==> src/rtl/mem_arbiter.sv <==
// mem_arbiter: shares one downstream memory port between a fetch and a load/store requester.
// Latency: request pulse at edge T issues down_request_enable after edge T+1; one transaction outstanding.
// Backpressure: one slot per side, pulses into a full slot are dropped; ARB_STARVE_GUARD_EN bounds fetch priority.
package mem_arbiter_pkg;
    typedef struct packed {
        logic        we;
        logic [31:0] addr;
        logic [31:0] wdata;
    } memreq_t;

    typedef struct packed {
        logic [31:0] data;
    } memresp_t;
endpackage

module mem_arbiter
    import mem_arbiter_pkg::*;
#(
    parameter int unsigned STARVE_LIMIT = 4
) (
    input  logic     clk,
    input  logic     rstn,
    input  logic     fetch_request_enable,
    input  memreq_t  fetch_request,
    output logic     fetch_response_enable,
    output memresp_t fetch_response,
    input  logic     mem_request_enable,
    input  memreq_t  mem_request,
    output logic     mem_response_enable,
    output memresp_t mem_response,
    output logic     down_request_enable,
    output memreq_t  down_request,
    input  logic     down_response_enable,
    input  memresp_t down_response,
    output logic     busy
);
    typedef enum logic {IDLE, WAIT_RESP} state_t;

    state_t  state, state_nxt;
    logic    fetch_vld, mem_vld;
    memreq_t fetch_slot, mem_slot;
    logic    owner_mem;
    logic    grant, grant_mem, done, fetch_done, mem_done, starve;
    logic    fetch_accept, mem_accept;

`ifdef ARB_STARVE_GUARD_EN
    logic [7:0] starve_cnt;

    assign starve = (starve_cnt == 8'(STARVE_LIMIT));

    // Counts fetch wins that overtook a waiting mem request.
    always_ff @(posedge clk) begin
        if (!rstn)
            starve_cnt <= '0;
        else if (grant && grant_mem)
            starve_cnt <= '0;
        else if (grant && mem_vld)
            starve_cnt <= starve_cnt + 8'd1;
    end
`else
    logic unused_limit;
    assign unused_limit = (STARVE_LIMIT == 0);
    assign starve       = 1'b0;
`endif

    always_ff @(posedge clk) begin
        if (!rstn)
            state <= IDLE;
        else
            state <= state_nxt;
    end

    always_comb begin
        state_nxt = state;
        case (state)
            IDLE:      if (fetch_vld || mem_vld) state_nxt = WAIT_RESP;
            WAIT_RESP: if (down_response_enable) state_nxt = IDLE;
            default:   state_nxt = IDLE;
        endcase
    end

    always_comb begin
        grant      = (state == IDLE) && (fetch_vld || mem_vld);
        grant_mem  = mem_vld && (!fetch_vld || starve);
        done       = (state == WAIT_RESP) && down_response_enable;
        fetch_done = done && !owner_mem;
        mem_done   = done && owner_mem;
    end

    // A pulse on the owner's completion edge refills the slot being freed.
    assign fetch_accept = fetch_request_enable && (!fetch_vld || fetch_done);
    assign mem_accept   = mem_request_enable && (!mem_vld || mem_done);

    always_ff @(posedge clk) begin
        if (!rstn) begin
            fetch_vld <= 1'b0;
            mem_vld   <= 1'b0;
        end else begin
            if (fetch_accept)
                fetch_vld <= 1'b1;
            else if (fetch_done)
                fetch_vld <= 1'b0;
            if (mem_accept)
                mem_vld <= 1'b1;
            else if (mem_done)
                mem_vld <= 1'b0;
        end
    end

    always_ff @(posedge clk) begin
        if (fetch_accept) fetch_slot <= fetch_request;
        if (mem_accept)   mem_slot   <= mem_request;
    end

    always_ff @(posedge clk) begin
        if (!rstn) begin
            down_request_enable   <= 1'b0;
            fetch_response_enable <= 1'b0;
            mem_response_enable   <= 1'b0;
            owner_mem             <= 1'b0;
        end else begin
            down_request_enable   <= grant;
            fetch_response_enable <= fetch_done;
            mem_response_enable   <= mem_done;
            if (grant)
                owner_mem <= grant_mem;
        end
    end

    // Payload registers only move on grant/completion, so they hold steady in between.
    always_ff @(posedge clk) begin
        if (grant)
            down_request <= grant_mem ? mem_slot : fetch_slot;
        if (fetch_done)
            fetch_response <= down_response;
        if (mem_done)
            mem_response <= down_response;
    end

    assign busy = (state != IDLE) || fetch_vld || mem_vld;
endmodule
==> config.mk <==
export PLATFORM = asap7
export DESIGN_NAME = mem_arbiter
export DESIGN_NICKNAME = d
export VERILOG_FILES = /design/src/rtl/mem_arbiter.sv
export SDC_FILE = /design/constraint.sdc
export NUM_CORES = 1
export LEC_CHECK = 0
export BUFFER_PORTS_ARGS = -buffer_cell BUFx2_ASAP7_75t_R
export CORE_AREA = 1 1 18.1 18.3
export CORNER = BC
export DETAILED_ROUTE_END_ITERATION = 16
export DIE_AREA = 0 0 19.1 19.3
export GPL_ROUTABILITY_DRIVEN = 0
export PLACE_DENSITY = 0.8
export SLEW_MARGIN = 15
export SYNTH_ARGS = -nofsm -noshare
export SYNTH_HDL_FRONTEND = slang
export SYNTH_SLANG_ARGS = --single-unit
==> constraint.sdc <==
# times in ps, capacitances in fF
create_clock -name clk -period 241 [get_ports clk]
set_clock_uncertainty 10 [all_clocks]
set_input_delay 24.1 -clock clk [delete_from_list [all_inputs] [get_ports clk]]
set_output_delay 24.1 -clock clk [all_outputs]
set_load 2 [all_outputs]
== Yosys cells after proc, flatten, opt, wreduce, memory -nomap -nowiden ==
Cells that the tools add are included.

* Logic and storage cells: 44
* Output and inout port bits: 133
* Register bits after elaboration: 266
* Input port bits: 167

* Bitwise logic cells: 1
* Multiplexer cells: 8
* Reductions and logical operators: 17

{| class="wikitable"
|+ Operators with widths
! kind !! count
|-
| two-way mux 65 bit || 1
|-
| logical AND 1 bit || 7
|-
| two-way mux 1 bit || 6
|-
| logical OR 1 bit || 5
|-
| nonzero test 2 bit || 2
|-
| zero test 1 bit || 3
|-
| case mux 1 bit (2 select lines) || 1
|-
| NOT 1 bit || 1
|}

== Logic depth before layout (Yosys ltp) ==
Gate-level depths: netlist (run 1).

* Word-level depth: 5
* Gate-level depth with buffers: 7

== Worst setup path after synthesis (run 1) ==
Ideal clock, no wire load.

* Kind: reg2reg
* Start point: reg state
* End point: reg fetch_slot[10] (netlist bit)
* Period minus slack after synthesis: 174.8 ps
* Arrival: 149.8 ps
* Slack: 66.2 ps
* Buffers on the path: 3
* Library setup time: 15.0 ps
* Stages on the path, launching flop included: 8
* Data required time: 216.0 ps
* Cell sequence: DFFHQNx1 INVx3 AO32x1 BUFx3 BUFx12f BUFx12f NOR2x1 AO21x2

* Longest elaborated chain between the ends: 4

{| class="wikitable"
|+ RTL lines
! item !! line !! source
|-
| start: declaration || 39 || <nowiki>state_t state, state_nxt;</nowiki>
|-
| start signal: assignment || 70 || <nowiki>state <= state_nxt;</nowiki>
|-
| logical AND 1 bit || 85 || <nowiki>done = (state == WAIT_RESP) && down_response_enable;</nowiki>
|-
| logical AND 1 bit || 86 || <nowiki>fetch_done = done && !owner_mem;</nowiki>
|-
| logical OR 1 bit || 91 || <nowiki>assign fetch_accept = fetch_request_enable && (!fetch_vld || fetch_done);</nowiki>
|-
| logical AND 1 bit || 91 ||
|-
| end signal: assignment || 111 || <nowiki>if (fetch_accept) fetch_slot <= fetch_request;</nowiki>
|-
| end: declaration || 41 || <nowiki>memreq_t fetch_slot, mem_slot;</nowiki>
|}

Every way passes these cells.
A chain may end at the register's enable or synchronous reset.

== Final worst setup path (run 1) ==
* Start point: reg state
* End point: reg mem_response[15] (netlist bit)

* Longest elaborated chain between the ends: 2

{| class="wikitable"
|+ RTL lines
! item !! line !! source
|-
| logical AND 1 bit || 85 ||
|-
| logical AND 1 bit || 87 || <nowiki>mem_done = done && owner_mem;</nowiki>
|-
| end signal: assignment || 137 || <nowiki>mem_response <= down_response;</nowiki>
|-
| end: declaration || 30 || <nowiki>output memresp_t mem_response,</nowiki>
|}

Every way passes these cells.

==> run summary, run 1 <==
The initial core utilization is 0.534. 300 I/O pins were placed. Dividing the final minimum period by the clock period gives 0.964. Setup repair after global routing left no endpoint under its margin. Max-cap violations in this run came to 0. The net count after synthesis came out at approximately 1300. STA puts the critical path data arrival time at roughly 290 ps. The post-synthesis async set-or-reset flop share came out at 0.

In the routed layout, each cell is associated on average with a via count of 6.68. The final hold violation count came out at 53. In the final timing run, aggregate negative setup slack is 0 ps. The antenna violation net count after detailed routing came out at 0. The routed layout has roughly 15000 vias. Excluding fillers, the count of instances in the completed layout stands at 2265. The clock root buffer master is BUFx4_ASAP7_75t_R. The combined area of all synthesized cells came out at about 160 um2.

The worst setup margin came out at 8.66 ps. The path class of the tightest hold or removal check is in -> reg. The leakage power total is between 100 and 150 nW.

After detailed placement, the design holds a cell count of 1517. The Yosys warning count came out at 1. The smallest hold slack is -18.9 ps. The clock passes through at most 3 buffers.

The number of global-route vias before repair came out at about 12000. The required time of the critical path is 301 ps. STA classifies the critical path endpoint as a register. The worst setup path category is reg -> reg.

The portion of the post-synthesis area used by sequential elements is 0.500. The final count of pins violating max slew is 0. Counting distinct cell types in the post-synthesis netlist gives 22.

The reg-to-reg setup timing slack is 9 ps. The first global-routing pass estimated around 6300 um of wire. The first routing iteration left 388 violations.

The maximum number of pins on one net before global-route repair came out at 66. The share of layout cells above drive strength 1 came out at 0.527. The total overflow left after global routing is 0. The core area is between 200 and 300 um2.

The overall die area came out at between 300 and 400 um2. The transition time at the pin with the least slew margin is between 100 and 150 ps. The maximum fanout count along the critical path came out at 65.

Clock latency on the worst-skew pair, taken at its later pin, is 77 ps. The mean routed wirelength per cell came out at 2.25 um. Buffers inserted during clock tree synthesis total 30.

The number of levels in the clock H-tree is 1. The timing-limited maximum frequency came out at roughly 4.3 GHz. Measured along the x axis, the die boundary spans between 15 and 20 um.

The synthesis-stage register bit count came out at between 200 and 300. Setup violations remaining at the end of the flow were counted as 0. The worst setup path is launched from a register. 0 antenna diodes ended up in the layout.

The first-pass iteration count of the detailed router came out at 4. The clock slew seen by the registers of the worst setup and hold paths is 13 ps. The die is about 19 um tall. The length of routed M4 wiring came out at 660 um. The most used flip-flop cell after synthesis is DFFHQNx1_ASAP7_75t_R.

The routed length on M2 came out at 1520 um. The power density over the cells is ~26000 nW/um2. The total of buffers placed on input and output ports came out at 299.

The checks that failed: negative hold slack. The detailed-route DRC error count is 0. After legalization and detailed placement, the total HPWL measured 2360 um. The total detailed-routing wirelength came out at approximately 5100 um. The floorplan has between 60 and 70 rows. Averaged over all synthesized cells, the footprint is 0.135 um2. The worst pin sits at a relative slew slack of 0.592. At the end of the flow, the number of nets in the layout was ~2300.

The number of standard cells after synthesis came out at roughly 1200. The clock net in this run drives a total of approximately 270 sinks. The placement-stage worst setup slack came out at roughly 43 ps. The wire length on M3 is between 2000 and 3000 um.

The global routing usage summed across all routing layers came out at 0.131. Compared with the post-synthesis result, the final layout area differs by 51.0%. TritonCTS built the clock tree. The maximum VDD drop came out at around 12 mV.

The run finished, with violations left. The final critical delay including setup and external delays came out at ~230 ps.
==> timing repair <==
action	CTS	global route
cloned	0	1
setup buffers	0	1
hold endpoints to repair	201	152
setup endpoints to repair	1	38
gates resized for setup	2	2
hold buffers	315	378
==> report_power, final <==
part / switching, mW / total [mW] / internal, mW
Clock: 0.620 / 1.46 / 0.841
Combinational: 0.897 / 1.96 / 1.06
Sequential: 0.301 / 2.60 / 2.30
==> routing by layer <==
metal	vias to the layer above	track usage	share of wire
M6	0	0	0
M1	5718	-	-
M5	0	0.0389	0.058
M7	-	0	0
M4	286	0.0480	0.13
M2	7794	0.275	0.30
M3	1338	0.274	0.51
==> critical path, cell delays in order (launching register included) <==
cell and delay, ps:
DFFHQNx2_ASAP7_75t_R 56, INVx6_ASAP7_75t_R 18, AND3x2_ASAP7_75t_R 27, BUFx6f_ASAP7_75t_R 25, NOR2x1_ASAP7_75t_R 19, AO21x1_ASAP7_75t_R 19
BUFx2_ASAP7_75t_R 14
==> Yosys cell counts (2+ instances only) <==
cell type / number / area [um2]
OA21x2_ASAP7_75t_R: 2 / 0.204
AO22x1_ASAP7_75t_R: 127 / 16.7
OAI22x1_ASAP7_75t_R: 3 / 0.437
NAND2x1_ASAP7_75t_R: 2 / 0.175
INVx1_ASAP7_75t_R: 202 / 8.84
OA211x2_ASAP7_75t_R: 3 / 0.350
AND2x2_ASAP7_75t_R: 5 / 0.437
AND3x1_ASAP7_75t_R: 67 / 5.86
DFFHQNx1_ASAP7_75t_R: 266 / 77.6
NOR2x1_ASAP7_75t_R: 131 / 11.5
BUFx3_ASAP7_75t_R: 19 / 1.66
BUFx6f_ASAP7_75t_R: 5 / 0.729
AO21x2_ASAP7_75t_R: 40 / 4.08
BUFx2_ASAP7_75t_R: 54 / 3.94
AOI21x1_ASAP7_75t_R: 62 / 7.23
BUFx12f_ASAP7_75t_R: 5 / 1.31
AO21x1_ASAP7_75t_R: 155 / 13.6
==> cell families (layout without fill, tap and decap cells) <==
kind of cell,after synthesis,after routing,synth area share
flip-flops,266,266,0.500
AO/OA/AOI/OAI,394,394,0.276
AND/OR/NAND/NOR,206,206,0.116
buffers and inverters,287,1273,0.107
==> layout make-up <==
type | instances | area [um2]
clock inverters | 1 | 0.0729
fillers | 1032 | 56.0
inverters | 203 | 8.95
repair inverters | 1 | 0.0875
repair buffers | 1015 | 74.8
flip-flops and latches | 266 | 77.6
well taps | 126 | 3.67
multi-input cells | 600 | 61.0
clock buffers | 53 | 8.08
==> flip-flops by register name (all words and copies together), names as in the netlist <==
| name | count |
|---|---|
| mem_slot | 65 |
| mem_vld | 1 |
| fetch_vld | 1 |
| mem_response_enable | 1 |
| owner_mem | 1 |
| down_request | 65 |
| fetch_response_enable | 1 |
| down_request_enable | 1 |
| state | 1 |
| fetch_slot | 65 |
| fetch_response | 32 |
| mem_response | 32 |
==> cells in the final DEF, fill, tap and decap left out, types with 3 or more instances in the layout <==
| master | instances |
|---|---|
| BUFx3_ASAP7_75t_R | 15 |
| BUFx4_ASAP7_75t_R | 3 |
| BUFx2_ASAP7_75t_R | 1001 |
| NOR2x1_ASAP7_75t_R | 131 |
| AO22x1_ASAP7_75t_R | 127 |
| INVx1_ASAP7_75t_R | 202 |
| AO21x2_ASAP7_75t_R | 40 |
| DFFHQNx1_ASAP7_75t_R | 264 |
| BUFx8_ASAP7_75t_R | 28 |
| OAI22x1_ASAP7_75t_R | 3 |
| BUFx4f_ASAP7_75t_R | 7 |
| BUFx6f_ASAP7_75t_R | 8 |
| AOI21x1_ASAP7_75t_R | 62 |
| OA211x2_ASAP7_75t_R | 3 |
| AND2x2_ASAP7_75t_R | 5 |
| AO21x1_ASAP7_75t_R | 155 |
| AND3x1_ASAP7_75t_R | 65 |
| BUFx12_ASAP7_75t_R | 6 |
==> final timing paths <==
path,start,end,depth (start not counted)
min reg2reg,mem_slot[23],down_request[23],2
max,state,mem_response[15],6
max reg2reg,state,mem_response[15],6
min,fetch_request[28],fetch_slot[28],4
==> metrics by stage <==
step	power [mW]	utilization	cell area, um2
2_1_floorplan	3.64	-	155
3_3_place_gp	4.07	0.604	175
3_5_place_dp	4.09	0.604	175
4_1_cts	5.69	0.711	206
5_1_grt	6.14	0.807	234
6_report	6.02	0.807	234
(Power assumes the default switching activity.)
==> inputs of run 2 (changes only) <==
RECOVER_POWER = 25   (was default)
SKIP_CTS_REPAIR_TIMING = 1   (was default)
==> run 2 against run 1 <==
Net effect: the run ends with negative hold slack, negative setup slack unresolved; total power decreased by 4.6%; hold slack got worse by 28 ps; clock power is essentially flat; critical path depth grew 1; critical path type unchanged.
==> run summary, run 2 (synthesized netlist as in run 1, its figures left out) <==
The path with the worst hold slack has its endpoint at fetch_slot[60]. The max-capacitance violation count came to 0 (unchanged). The maximum clock path buffer count is 3 (unchanged). In this run the critical register-to-register path is captured at mem_response[30]. The total detailed-routing wirelength came out at 4100 um (-19%).

The largest registers in the layout are down_request: 65 flops, fetch_slot: 65 flops, mem_slot: 65 flops. The mean routed wirelength per cell came out at 2.17 um (-3.3%). On the critical path, the stage with the largest delay is an instance of DFFHQNx2_ASAP7_75t_R. The startpoint identified for the worst register-to-register timing path is state. The die span in y is 19.3 um (unchanged). The relative area change from synthesis to final layout is 33.3%. The antenna violation net count after detailed routing came to 0 (unchanged). The library cell used most frequently in the layout, excluding fill and tap cells, is BUFx2_ASAP7_75t_R.

The final hold violation count came to 145 (+170%). The worst slew margin relative to its limit is 0.422 (-0.170). The net count of the finished layout came out at 1908 (-16%). The flow ran to the end, but the final reports show violations.

The clock slew seen by the registers of the worst setup and hold paths came out at 13 ps (about the same). The overall die area came out at 369 um2 (unchanged). The clock net sink count is 266 (unchanged). The largest stage delay on the critical path came out at 51 ps (-5 ps). The placement-stage worst setup slack came out at 43.4 ps (unchanged). The routed via count was 12763 (-16%). The share of layout cells above drive strength 1 is 0.426 (-0.101). The path class of the tightest hold or removal check is in -> reg. The number of cells on the worst hold path is 2 (-2). The clock root buffer master is BUFx4_ASAP7_75t_R. The share of the clock period used by the worst path was 1.05 (+0.0846).

The worst setup path is launched from a register. The global routing usage summed across all routing layers came out at 0.109 (-0.0219). The aggregate global routing overflow came out at 0 (unchanged). The worst hold path begins at fetch_request[60].

The detail-routed via count per cell came out at 6.76 (+1.1%). The number of levels in the clock H-tree came out at 1 (unchanged). The signal on the critical path passes through INVx3, BUFx3, AND3x2, BUFx6f, NOR2x1, AO21x1, BUFx2.

Setup repair after global routing left no endpoint under its margin. Grouping stages by cell kind, the critical path spends the most delay in buffers and inverters. The utilization after layout came out at 0.713 (-0.0945). The transition time at the pin with the least slew margin came out at 185 ps (+54.5 ps).

The required time of the critical path is 303 ps (+2 ps). The first-pass iteration count of the detailed router was 4 (unchanged). The final reports fail on negative hold slack, negative setup slack. The first-pass GRT wire length was 5240 um (-16%). The total of buffers placed on input and output ports is 299 (unchanged). The source-to-sink clock delay at the later pin of the worst-skew pair was 76 ps (about the same). The number of buffers added by the clock tree synthesis step came out at 30 (unchanged). The number of buffers and inverters on the critical path came out at 4 (+1). Leaving out fill and tap cells, the most frequent cells in the layout are BUFx2_ASAP7_75t_R, DFFHQNx1_ASAP7_75t_R, INVx1_ASAP7_75t_R. The HPWL after detailed placement is 2360 um (unchanged). The leakage power total came to 112 nW (-13%). TritonCTS built the clock tree.

The number of placement rows came out at 63 (unchanged). The power density over the cells came out at 27800 nW/um2 (+8.1%). The number of global-route vias before repair came out at 10432 (-16%). The x dimension of the die is 19.1 um (unchanged). The worst setup path is of the reg -> reg kind. The maximum fanout count along the critical path is 65 (unchanged). The detailed-route DRC error count came out at 0 (unchanged).

The maximum VDD drop is 12.0 mV (+3.2%). The worst setup margin is -11.7 ps (-20.4 ps). The number of cells on the worst reg-to-reg path came out at 7 (+1). The core area came out at 290 um2 (unchanged). The maximum number of pins on one net before global-route repair is 66 (unchanged). The total inserted antenna cells came out at 0 (unchanged). The number of cells after detailed placement came to 1517 (unchanged). The final count of pins violating max slew is 0 (unchanged). The post-route non-filler standard cell count came out at 1889 (-17%). The smallest hold slack came out at -46.4 ps (-27.5 ps). The initial core utilization was 0.534 (unchanged). The count of boundary I/O pins is 300 (unchanged). The reg-to-reg setup timing slack came out at -12 ps (-20 ps). The final critical delay including setup and external delays came to 253 ps (+20.4 ps).

The arrival time at the worst endpoint came out at 315 ps (+23 ps). The total of endpoints with negative setup slack in the final report is 7 (+7). The number of DRC markers in iteration 0 was 351 (-9.5%). The kind of end point of the critical path is a register. The timing-limited maximum frequency was 3.96 GHz (-8.1%).
## run 2: cell types whose count changed in the layout (fill, tap and decap cells not counted), sizes merged
| cell | previous run | this run |
|---|---|---|
| BUF | 1068 | 693 |
| INV | 205 | 204 |
## run 2: per-stage QoR
step | area (um2) | total power [mW] | TNS (ps)
floorplan | 155 | 3.64 | 0
global placement | 175 | 4.07 | 0
detailed placement | 175 | 4.09 | 0
CTS | 184 | 5.49 | -20.6
global route | 207 | 5.88 | 0
finish | 207 | 5.74 | -39.4
## run 2: metal layers
metal / part of all wire / wire length [um] / track usage / vias up
M1: - / - / - / 4966
M2: 0.34 / 1380 / 0.253 / 6614
M3: 0.48 / 1980 / 0.206 / 955
M4: 0.13 / 543 / 0.0434 / 224
M5: 0.048 / 196 / 0.0315 / 2
M6: 0 / 0 / 0 / 2
M7: 0.0012 / 5 / 0 / -
## run 2: final cells by class
| type | instances | area (um2) |
|---|---|---|
| Clock buffer | 53 | 8.08 |
| Clock inverter | 1 | 0.0729 |
| Fill cell | 1259 | 83.4 |
| Inverter | 203 | 8.91 |
| Multi-Input combinational cell | 600 | 61.0 |
| Sequential cell | 266 | 77.6 |
| Tap cell | 126 | 3.67 |
| Timing Repair Buffer | 640 | 47.5 |
## run 2: how the worst max path moves through the flow
| stage | endpoint | startpoint | slack (ps) | depth (start not counted) |
|---|---|---|---|---|
| floorplan | fetch_slot[10] | state | 66 | 7 |
| global placement | mem_response[30] | state | 47 | 5 |
| detailed placement | mem_response[0] | state | 43 | 5 |
| CTS | busy | state | -21 | 4 |
| global route | busy | state | 0.9 | 4 |
| finish | mem_response[30] | state | -12 | 7 |
## run 2: where the power goes
part           internal, mW  switching [mW]  total (mW)  leakage (nW)
clock network         0.840           0.601        1.44          6.91
registers              2.30           0.286        2.58          40.9
logic                 0.914           0.802        1.72          64.1
